===== config.mk =====
export PLATFORM = ihp-sg13g2
export DESIGN_NAME = sb_config_loader
export DESIGN_NICKNAME = d
export VERILOG_FILES = /design/src/rtl/sb_config_loader.sv
export SDC_FILE = /design/constraint.sdc
export NUM_CORES = 1
export LEC_CHECK = 0
export BUFFER_PORTS_ARGS = -buffer_cell sg13g2_buf_2
export CORE_ASPECT_RATIO = 1.4
export CORE_MARGIN = 22
export CORE_UTILIZATION = 45
export DETAILED_ROUTE_END_ITERATION = 7
export PLACE_DENSITY = 0.67
export SYNTH_ARGS = -nofsm -noshare
export SYNTH_HDL_FRONTEND = slang
export SYNTH_SLANG_ARGS = --single-unit

===== constraint.sdc =====
create_clock -name prog_clk -period 3.1 [get_ports prog_clk]
set_clock_uncertainty 0.2 [all_clocks]
set_input_delay 0.465 -clock prog_clk [delete_from_list [all_inputs] [get_ports prog_clk]]
set_output_delay 0.465 -clock prog_clk [all_outputs]
set_load 0.02 [all_outputs]

===== src/rtl/sb_config_loader.sv =====
// sb_config_loader
//   Master end of the switch-box configuration scan chain. A parallel bitstream
//   word is captured on start and shifted LSB-first into the chain head. When
//   VERIFY is set, the same word is shifted a second time, and the bits that
//   emerge at the chain tail are compared against it.
//
// Ports
//   prog_clk   in   config clock, all state on posedge
//   prog_rst   in   async active-high reset
//   start      in   begin a load (only looked at in IDLE)
//   abort      in   sync abort back to IDLE, wins over everything else
//   bitstream  in   config word, captured into the shadow register on start
//   chain_out  in   prog_out of the chain tail
//   prog_in    out  serial data to chain head (registered)
//   prog_en    out  chain shift enable (registered)
//   busy       out  high while shifting (LOAD/VERIFY)
//   done       out  one-cycle pulse on successful completion
//   verify_ok  out  last verify had zero mismatches; held until next start
//   err_cnt    out  mismatch count of last verify, saturating
//
// state  | meaning
// IDLE   | chain idle, waiting for start
// LOAD   | shifting the word into the chain
// VFY    | re-shifting the word and comparing tail readback
// FIN    | one-cycle completion, done pulse

module sb_config_loader #(
    parameter int CHAIN_LEN = 32,
    parameter int CNT_W     = 6,
    parameter bit VERIFY    = 1'b1
) (
    input  logic                 prog_clk,
    input  logic                 prog_rst,
    input  logic                 start,
    input  logic                 abort,
    input  logic [CHAIN_LEN-1:0] bitstream,
    input  logic                 chain_out,
    output logic                 prog_in,
    output logic                 prog_en,
    output logic                 busy,
    output logic                 done,
    output logic                 verify_ok,
    output logic [CNT_W-1:0]     err_cnt
);

    typedef enum logic [1:0] {
        IDLE = 2'd0,
        LOAD = 2'd1,
        VFY  = 2'd2,
        FIN  = 2'd3
    } state_t;

    localparam logic [CNT_W-1:0] LAST_BIT = CNT_W'(CHAIN_LEN - 1);
    localparam logic [CNT_W-1:0] ERR_MAX  = '1;

    state_t               state, state_nxt;
    logic [CHAIN_LEN-1:0] shadow, shadow_nxt;
    logic [CNT_W-1:0]     cnt, cnt_nxt;
    logic [CNT_W-1:0]     err_nxt;
    logic                 prog_in_nxt, prog_en_nxt, verify_ok_nxt;
    logic                 last_bit, mismatch;

    assign last_bit = (cnt == LAST_BIT);
    // prog_in holds the bit being sent this cycle, which is also the bit
    // expected back from the tail during the verify pass.
    assign mismatch = (state == VFY) && (chain_out != prog_in);

    assign busy = (state == LOAD) || (state == VFY);
    assign done = (state == FIN);

    always_comb begin
        state_nxt     = state;
        shadow_nxt    = shadow;
        cnt_nxt       = cnt;
        err_nxt       = err_cnt;
        verify_ok_nxt = verify_ok;
        prog_en_nxt   = 1'b0;
        prog_in_nxt   = 1'b0;

        if (abort) begin
            state_nxt     = IDLE;
            verify_ok_nxt = 1'b0;
        end else begin
            case (state)
                IDLE: begin
                    if (start) begin
                        // shadow[0] always holds the bit that goes out next
                        shadow_nxt    = {bitstream[0], bitstream[CHAIN_LEN-1:1]};
                        cnt_nxt       = '0;
                        err_nxt       = '0;
                        verify_ok_nxt = 1'b0;
                        prog_en_nxt   = 1'b1;
                        prog_in_nxt   = bitstream[0];
                        state_nxt     = LOAD;
                    end
                end
                LOAD, VFY: begin
                    if (mismatch && (err_cnt != ERR_MAX)) begin
                        err_nxt = err_cnt + CNT_W'(1);
                    end
                    if (last_bit) begin
                        cnt_nxt = '0;
                        if ((state == LOAD) && VERIFY) begin
                            state_nxt = VFY;
                        end else begin
                            state_nxt     = FIN;
                            verify_ok_nxt = (err_nxt == '0);
                        end
                    end else begin
                        cnt_nxt = cnt + CNT_W'(1);
                    end
                    // Rotation keeps the whole word so the verify pass resends it
                    // with no gap after the load pass.
                    if (state_nxt != FIN) begin
                        prog_en_nxt = 1'b1;
                        prog_in_nxt = shadow[0];
                        shadow_nxt  = {shadow[0], shadow[CHAIN_LEN-1:1]};
                    end
                end
                FIN: begin
                    state_nxt = IDLE;
                end
                default: begin
                    state_nxt = IDLE;
                end
            endcase
        end
    end

    always_ff @(posedge prog_clk or posedge prog_rst) begin
        if (prog_rst) begin
            state     <= IDLE;
            shadow    <= '0;
            cnt       <= '0;
            err_cnt   <= '0;
            verify_ok <= 1'b0;
            prog_en   <= 1'b0;
            prog_in   <= 1'b0;
        end else begin
            state     <= state_nxt;
            shadow    <= shadow_nxt;
            cnt       <= cnt_nxt;
            err_cnt   <= err_nxt;
            verify_ok <= verify_ok_nxt;
            prog_en   <= prog_en_nxt;
            prog_in   <= prog_in_nxt;
        end
    end

endmodule

Word-level counts from Yosys, hierarchy flattened
Index checks and enable logic that the tools add are counted.
{ "totals": {"ff_bits": 49, "inputBits": 37, "output_inout_bits": 11, "elab_cells": 63} }
{ "classes": {"addsub": 2, "eq_ne": 12, "muxes": 30, "bitwise_logic": 1, "n_reduce_logical": 11} }
{ "op_table": {"columns": ["op", "count"], "rows": [
  ["$mux 32", 2],
  ["$pmux 32 s2", 1],
  ["$mux 6", 5],
  ["$pmux 6 s2", 2],
  ["$add 6x1->6 const B", 2],
  ["$mux 1", 11],
  ["$mux 2", 5],
  ["$ne 3x3->1 const B", 3],
  ["$reduce_and 4->1", 2],
  ["$eq 6x5->1 const B", 1],
  ["$logic_not 6->1", 1],
  ["$ne 2x2->1 const B", 3],
  ["$ne 6x6->1 const B", 1],
  ["$pmux 1 s2", 3],
  ["$pmux 2 s3", 1],
  ["$eq 2x2->1 const B", 2],
  ["$reduce_and 3->1", 1],
  ["$reduce_bool 3->1", 1],
  ["$eq 2x1->1 const B", 1],
  ["$logic_and 1x1->1", 2],
  ["$logic_not 2->1", 1],
  ["$reduce_bool 2->1", 1],
  ["$reduce_or 2->1", 1],
  ["$logic_or 1x1->1", 1],
  ["2 further kinds", 2]
]} }

Depth between registers and ports, before layout
Gate-level depths: netlist of the first run.
{ "logic_depth": {"depth_word": 11, "ltp_mapped": 8, "depth_no_buf": 5} }

Least setup slack after synthesis of the first run
Ideal clock, no wire load.
{ "synth_timing": {"kind": "register to output", "from": "reg state[1]", "to": "out busy", "arrival_time_ns": 0.802, "t_required_ns": 2.435, "setup_slack_ns": 1.633, "path_stages_with_launch": 6, "n_path_buf": 3, "path_cell_list": "dfrbpq_1 > buf_8 > xnor2_1 > buf_2 > buf_2 > inv_1"} }
{ "synth_via": {"elab_chain_cells": 2, "word_cells_on_any_way": 3, "cone_classes": "eq/ne (2); reduce/logical (1)"} }
{ "synth_rtl": {"columns": ["element", "line", "source"], "rows": [
  ["start: declaration", "56", "state_t state, state_nxt;"],
  ["start signal: assignment", "140", "state <= state_nxt;"],
  ["$eq 2x1->1 or $eq 2x2->1 (tied branches)", "68", "assign busy = (state == LOAD) || (state == VFY);"],
  ["$logic_or 1x1->1 *", "68", null],
  ["end: declaration", "40", "output logic busy,"]
]} }
Every way passes the cells marked *; elsewhere a longest branch is shown, timed or not.

Final worst setup path of the first run
{ "layout_timing": {"from": "reg state[1]", "to": "reg shadow[21]"} }
{ "layout_via": {"elab_chain_cells": 8, "word_cells_on_any_way": 14, "cone_classes": "eq/ne (5); mux (5); reduce/logical (4)"} }
{ "layout_rtl": {"columns": ["element", "line", "source"], "rows": [
  ["$eq 2x1->1", "84, 103", null],
  ["$mux 1", "103", "if ((state == LOAD) && VERIFY) begin"],
  ["$mux 2", "101", "if (last_bit) begin"],
  ["$mux 2", "84", "case (state)"],
  ["$mux 2", "80", "if (abort) begin"],
  ["$ne 2x2->1", "114", "if (state_nxt != FIN) begin"],
  ["$ne 2x2->1 (no source line)", null, null],
  ["$reduce_and 4->1 (no source line)", null, null],
  ["end signal: assignment", "141", "shadow <= shadow_nxt;"],
  ["end: declaration", "57", "logic [CHAIN_LEN-1:0] shadow, shadow_nxt;"]
]} }
Parallel ways exist; a longest one is shown, timed or not. The select of a mux whose other input is x is not followed.
A chain may end at the register's enable or synchronous reset.

==> results of run 1 <==
## worst max-delay path by stage
stage / from / end / slack (ns) / cells past startpoint
2_1_floorplan: prog_rst / cnt[0] / 1.37 / 1
5_1_grt: state[1] / shadow[21] / 1.15 / 6
3_5_place_dp: abort / shadow[7] / 1.20 / 7
6_report: state[1] / shadow[21] / 1.28 / 6
4_1_cts: state[1] / shadow[21] / 1.27 / 6
3_3_place_gp: abort / shadow[13] / 1.23 / 7
## cells in the final DEF (no fill, tap or decap), drive strengths merged, types with 4 or more instances in the layout
cell | netlist | final
buf | 11 | 76
mux2 | 64 | 64
dfrbpq | 49 | 49
o21ai | 14 | 14
inv | 7 | 14
a21oi | 10 | 10
nand3 | 7 | 7
nor2 | 6 | 6
and2 | 5 | 5
a21o | 5 | 5
nor2b | 4 | 4
nand4 | 4 | 4
nor3 | 4 | 4
## power groups by stage
| stage | logic, mW | registers (mW) | clock network (mW) |
|---|---|---|---|
| global placement | 0.171 | 1.03 | 0 |
| detailed placement | 0.175 | 1.03 | 0 |
| finish | 0.173 | 1.02 | 0.255 |
| global route | 0.188 | 1.03 | 0.283 |
| CTS | 0.175 | 1.02 | 0.261 |
| floorplan | 0.146 | 1.02 | 0 |
## state kept, by name (all words and copies together), names as in the netlist
register,cells
state,2
verify_ok,1
prog_en,1
err_cnt,6
cnt,6
shadow,32
prog_in,1
## per-stage QoR
step / utilization (%) / cell area (um^2) / setup WS (ns)
finish: 51.72 / 5236 / 1.279
global route: 51.72 / 5236 / 1.146
CTS: 51.72 / 5236 / 1.268
detailed placement: 50.05 / 5068 / 1.203
global placement: 50.05 / 5068 / 1.228
floorplan: - / 4734 / 1.370
## final cells by class
cell class / instances / area share, %
Sequential cell: 49 / 45.84
Clock inverter: 7 / 0.7277
Clock buffer: 9 / 2.495
Multi-Input combinational cell: 150 / 39.02
Timing Repair Buffer: 67 / 10.95
Inverter: 7 / 0.9702
## logic make-up after synthesis
family | count (synthesis)
buf+inv | 18
xor+xnor | 3
compound gates | 34
flops | 49
simple gates | 49
mux | 64
## routing by layer
layer	GRT usage (%)	wire length (um)
Metal2	14.27	4488
Metal3	7.620	3255
Metal4	0	107
Metal5	0	0
==> reports/summary.txt, run 1 <==
Largest family of logic cells by synthesized area = multiplexers
Slowest CP cell = xnor2_1
CTS sink cnt = 49
Critical Path AT = 1.74 ns
H-tree Lvls = 3
Final slew viol count = 0
XOR/XNOR share of the synthesized area = 0.9199%
All-layer global routing usage = 5.230%
Cells after Synth = 217
Syn Area/Cell = 21.81 um^2
Internal = 1.206 mW
Synthesis-stage register bit count = 49
# DRC = 0
Simple-gate share of the synthesized area = 10.35%
Share of cells above drive strength 1 = 21.11%
Req. time, crit path = 3.02 ns
Routability cong. = 0.5238
DRT Pass-1 Iters = 4
WP buf/inv = 3
Die W = 130.7 um
Antenna Nets Post-Route = 0
CP cell instances = xnor2_1, buf_2, buf_1, buf_1, mux2_1, mux2_1
PnR Total Power = 1.447 mW
Seq pwr share = 70.4%
Fin Setup TNS = 0 ns
Post-CTS sizing = 0
Relative slew slack = 83.22%
Clock power frac = 17.6%
Post-Syn Area = 4734 um^2
Total Die Area = 21610 um^2
Post-synthesis mux area share = 24.53%
Vias in the first global route = 1890
WS Path Type = flip-flop to flip-flop
Worst r2r path cells = 6
Placed Cells = 273
Number of hold violations in the final report = 0
Status = finished, final reports clean
R2r setup slk = 1.28 ns
Longest Clk Path Bufs = 2
Worst r2r dst = shadow[21]
Clock buffers created by TritonCTS = 9
FMAX = 549.2 MHz
Main synth FF type = dfrbpq_1
Setup Viol. Count Final = 0
Synth top area cells = dfrbpq_1, mux2_1, buf_16
Cell accounting for the most synthesized area = dfrbpq_1
Hold Crit Endpoint = cnt[5]
Number of core rows = 31
Tapcells = 0
Largest net degree at the start of global routing = 9
Compound-Gate Fraction of Synth Area = 7.358%
Synth cell types = 34
Register area share after synthesis = 50.71%
Initial Util = 46.76%
Worst Path Max Fanout = 8
Routed wire per std cell = 27.16 um
Die span in y = 165.4 um
Worst vdd ir = 1603 uV
Part of the power in combinational logic = 11.9%
Register Area = 2400 um^2
Worst-margin pin slew = 0.4208 ns
Max-Cap Viols = 0
Clock-pin slew of the registers on the worst-case setup and hold paths = 0.05 ns
Hold buffers post-CTS = 0
Top cells by count, synth = mux2_1, dfrbpq_1, o21ai_1
Yosys top cell area share = 50.71%
FILL cells = 564
Setup crit start kind = flip-flop
PD cells = 276.4 nW/um^2
Worst Hold Launch = cnt[5]
Lkg Pwr = 335.4 nW
DRT Wirelength = 7.850 mm
N_diodes = 0
Synth-to-layout area growth = 10.62%
Top-count cell post-synth = mux2_1
First-pass GRT wire length = 12.55 mm
Vias per cell = 6.315
Final HPWL DP = 6.238 mm
Setup repair bufs after CTS = 0
Clock Latency Late Sink = 0.23 ns
Crit path capture type = flip-flop
Fin nets = 321
TritonCTS clock tree = done
Initial DRC Count = 102
Remaining global-route overflow = 0
Switching power of the nets = 241.4 uW
Reg2reg start = state[1]
Max-fanout violation count = 0
Vias after detailed routing = 1825
Sw frac = 16.68%
Fin crit period = 1.821 ns
Core Area = 10120 um^2
Fin Hold WS = 0.09254 ns
Min-Delay Path Class = flip-flop to flip-flop
Root Driver = buf_4
Syn nets = 254
Port bufs = 47
Multi-input logic area = 2043 um^2
RSZ-0062 raised after global routing = no
Initial antenna violation count = 0
Hold Path Cell Cnt = 1
Slowest stage delay, CP = 0.28 ns
Final worst-path cycle share = 58.74%
Io pins = 48
Non-filler instance count after layout = 289
CP top delay family = buffers and inverters
Total number of yosys warnings = 1
No activity file was read; power rests on OpenSTA's default activity.
==> run 2: changes to the inputs <==
--- a/config.mk
+++ b/config.mk
@@ -5,6 +5,7 @@
 export SDC_FILE = /design/constraint.sdc
 export NUM_CORES = 1
 export LEC_CHECK = 0
+export ABC_AREA = 1
 export BUFFER_PORTS_ARGS = -buffer_cell sg13g2_buf_2
 export CORE_ASPECT_RATIO = 1.4
 export CORE_MARGIN = 22
==> constraint.sdc (replaced) <==
create_clock -name prog_clk -period 1.9 [get_ports prog_clk]
set_clock_uncertainty 0.2 [all_clocks]
set_input_delay 0.285 -clock prog_clk [delete_from_list [all_inputs] [get_ports prog_clk]]
set_output_delay 0.285 -clock prog_clk [all_outputs]
set_load 0.02 [all_outputs]
==> reports/summary.txt, run 2 <==
Status = finished, final reports clean
Clock buffers created by TritonCTS = 9 (unchanged)
Clock Latency Late Sink = 0.23 ns (about the same)
FILL cells = 611 (+8.3%)
Remaining global-route overflow = 0 (unchanged)
Top-count cell post-synth = o21ai_1
Number of hold violations in the final report = 0 (unchanged)
Critical Path AT = 1.59 ns (-0.15 ns)
Vias per cell = 5.416 (-14%)
Synth cell types = 23 (-32%)
All-layer global routing usage = 4.944% (-0.29 points)
Io pins = 48 (unchanged)
Die W = 129.8 um (-0.65%)
Routability cong. = 0.5268 (+0.57%)
Wire length on Metal4 = 14 um (-87%)
Die span in y = 164.2 um (-0.72%)
N_diodes = 0 (unchanged)
Share of cells above drive strength 1 = 22.79% (+1.7 points)
Fin Setup TNS = 0 ns (unchanged)
WS Path Type = input port to flip-flop
# DRC = 0 (unchanged)
Placed Cells = 356 (+30%)
Port bufs = 47 (unchanged)
Register area share after synthesis = 51.72% (+1.0 points)
Final HPWL DP = 6.073 mm (-2.6%)
Lkg Pwr = 317.9 nW (-5.2%)
Syn nets = 328 (+29%)
Part of the power in combinational logic = 10.8% (-1.1 points)
Largest register FFs = 32 (unchanged)
Final worst-path cycle share = 89.07%
Slowest stage delay, CP = 0.36 ns (+0.08 ns)
Main synth FF type = dfrbpq_1
Total number of yosys warnings = 1 (unchanged)
Initial Util = 46.36% (-0.40 points)
TritonCTS clock tree = done
Max-Cap Viols = 0 (unchanged)
WP buf/inv = 5 (+2)
Syn Area/Cell = 15.95 um^2 (-27%)
Initial antenna violation count = 0 (unchanged)
Max-fanout violation count = 0 (unchanged)
RSZ-0062 raised after global routing = no
Worst r2r path cells = 10 (+4)
CP cell instances = dlygate4sd3_1, buf_2, nor2_1, nand2_2, inv_2, nand2_2, buf_8, buf_1, o21ai_1
PnR Total Power = 2.279 mW (+57%)
Setup Viol. Count Final = 0 (unchanged)
Top cells by count, synth = o21ai_1, dfrbpq_1, nand2_1
Switching power of the nets = 414.4 uW (+72%)
Vias in the first global route = 2090 (+11%)
Worst Hold Launch = bitstream[0]
Hold Crit Endpoint = prog_in
Initial DRC Count = 81 (-21%)
Vias after detailed routing = 2020 (+11%)
Tapcells = 0 (unchanged)
Setup crit start kind = input port
Worst-margin pin slew = 0.2453 ns (-0.1755 ns)
Relative slew slack = 90.22% (+7.0 points)
Commonest non-fill, non-tap cells in the layout = o21ai_1, dfrbpq_1, buf_2
Total Die Area = 21310 um^2 (-1.4%)
Cell accounting for the most synthesized area = dfrbpq_1
Hold Path Cell Cnt = 3 (+2)
Sw frac = 18.19% (+1.5 points)
CP dominant cell by count = nand2_2
Yosys top cell area share = 51.72% (+1.0 points)
Worst vdd ir = 7908 uV (+390%)
Min-Delay Path Class = input port to flip-flop
Metal3 routed WL = 3.222 mm (-1.0%)
Longest Clk Path Bufs = 2 (unchanged)
FMAX = 590.9 MHz
DRT Pass-1 Iters = 4 (unchanged)
Largest reg by FF count = shadow
Worst Path Max Fanout = 8 (unchanged)
Largest net degree at the start of global routing = 9 (unchanged)
Synthesis-stage register bit count = 49 (unchanged)
Slowest CP cell = dlygate4sd3_1
Post-CTS sizing = 0 (unchanged)
PD cells = 432.3 nW/um^2 (+56%)
Antenna Nets Post-Route = 0 (unchanged)
Seq pwr share = 71.2% (+0.8 points)
Non-filler instance count after layout = 373 (+29%)
Wl on Metal2 = 4.347 mm (-3.1%)
Number of core rows = 31 (unchanged)
Root Driver = buf_4
Synth top area cells = dfrbpq_1, o21ai_1, nand2b_1
Post-Syn Area = 4641 um^2 (-2.0%)
CTS sink cnt = 49 (unchanged)
Fin crit period = 1.692 ns
Biggest regs = shadow: 32 flops, cnt: 6 flops, err_cnt: 6 flops
Clock power frac = 18.0% (+0.4 points)
Fin nets = 405 (+26%)
Routed wire per std cell = 20.33 um (-25%)
Reg2reg start = cnt[1]
Crit path capture type = flip-flop
Req. time, crit path = 1.80 ns (-1.22 ns)
Commonest non-fill, non-tap cell in the layout = o21ai_1
Core Area = 10010 um^2 (-1.1%)
Cells after Synth = 291 (+34%)
Clock-pin slew of the registers on the worst-case setup and hold paths = 0.05 ns (about the same)
Worst r2r dst = shadow[26]
CP top delay family = buffers and inverters
Final slew viol count = 0 (unchanged)
R2r setup slk = 0.33 ns (-0.95 ns)
First-pass GRT wire length = 11.97 mm (-4.6%)
Synth-to-layout area growth = 13.57%
H-tree Lvls = 3 (unchanged)
Fin Hold WS = 0.05364 ns (-0.03891 ns)
DRT Wirelength = 7.584 mm (-3.4%)
Internal = 1.864 mW (+55%)
==> run 2: changes by cell type after synthesis, sizes merged, moves of 4 or more <==
cell	before	now
o21ai	14	68
nor2	6	10
nand2b	3	34
nand2	3	58
inv	7	22
and2	5	0
mux2	64	0
==> run 2: worst max-delay path by stage <==
stage,startpoint,to,slack (ns),cells past startpoint
6_report,abort,shadow[26],0.21,9
4_1_cts,abort,shadow[26],0.21,9
3_5_place_dp,abort,shadow[11],0.34,8
3_3_place_gp,abort,shadow[13],0.39,8
2_1_floorplan,prog_rst,cnt[0],0.35,1
5_1_grt,abort,shadow[21],0.12,9
==> run 2: what timing repair did <==
action | in CTS | in global routing
hold buffers | 1 | 0
endpoints found under the hold margin | 1 | 0
setup buffers | 0 | 0
endpoints found under the setup margin | 0 | 0
==> run 2: tightest hold or removal path, stage by stage <==
cell	delay (ns)
buf_2	0.06
nand2_1	0.04
a21oi_2	0.05
==> run 2: power by group through the flow <==
stage / registers [mW] / logic, mW / clock network [mW]
floorplan: 1.63 / 0.189 / 0
global placement: 1.64 / 0.240 / 0
detailed placement: 1.64 / 0.248 / 0
CTS: 1.62 / 0.249 / 0.424
global route: 1.63 / 0.277 / 0.464
finish: 1.62 / 0.247 / 0.409
==> run 2: through the flow <==
stage	instance area (um^2)	utilization (%)	setup WS, ns
after CTS	5271	52.65	0.2092
after floorplan	4641	-	0.3504
final	5271	52.65	0.2077
after detailed placement	5086	50.80	0.3416
after global placement	5086	50.80	0.3903
after global routing	5271	52.65	0.1209
==> run 2: metal layers <==
layer / up-vias / share of wire (%) / global-route usage [%]
Metal5: - / 0 / 0
Metal4: 0 / 0.18 / 0
Metal2: 856 / 57 / 12.78
Metal3: 6 / 42 / 7.716
Metal1: 1158 / - / -
==> run 2: cell families after synthesis <==
kind of cell              after synthesis  share of synthesized area [%]
buffers and inverters                  36                          7.936
and+or+nand+nor                       120                          22.99
DFF                                    49                          51.72
xor gates and xnor gates                2                         0.6255
AOI/OAI and AO/OA                      84                          16.73
==> run 2: final cells by class <==
type                       instances  area [um^2]  area share [%]
clock inverter                     7        38.10          0.7229
clock buffer                       9        130.6           2.478
multi-input combinational        206         1872           35.52
timing repair buffer              80        707.6           13.43
inverter                          22        121.6           2.306
sequential                        49         2400           45.54
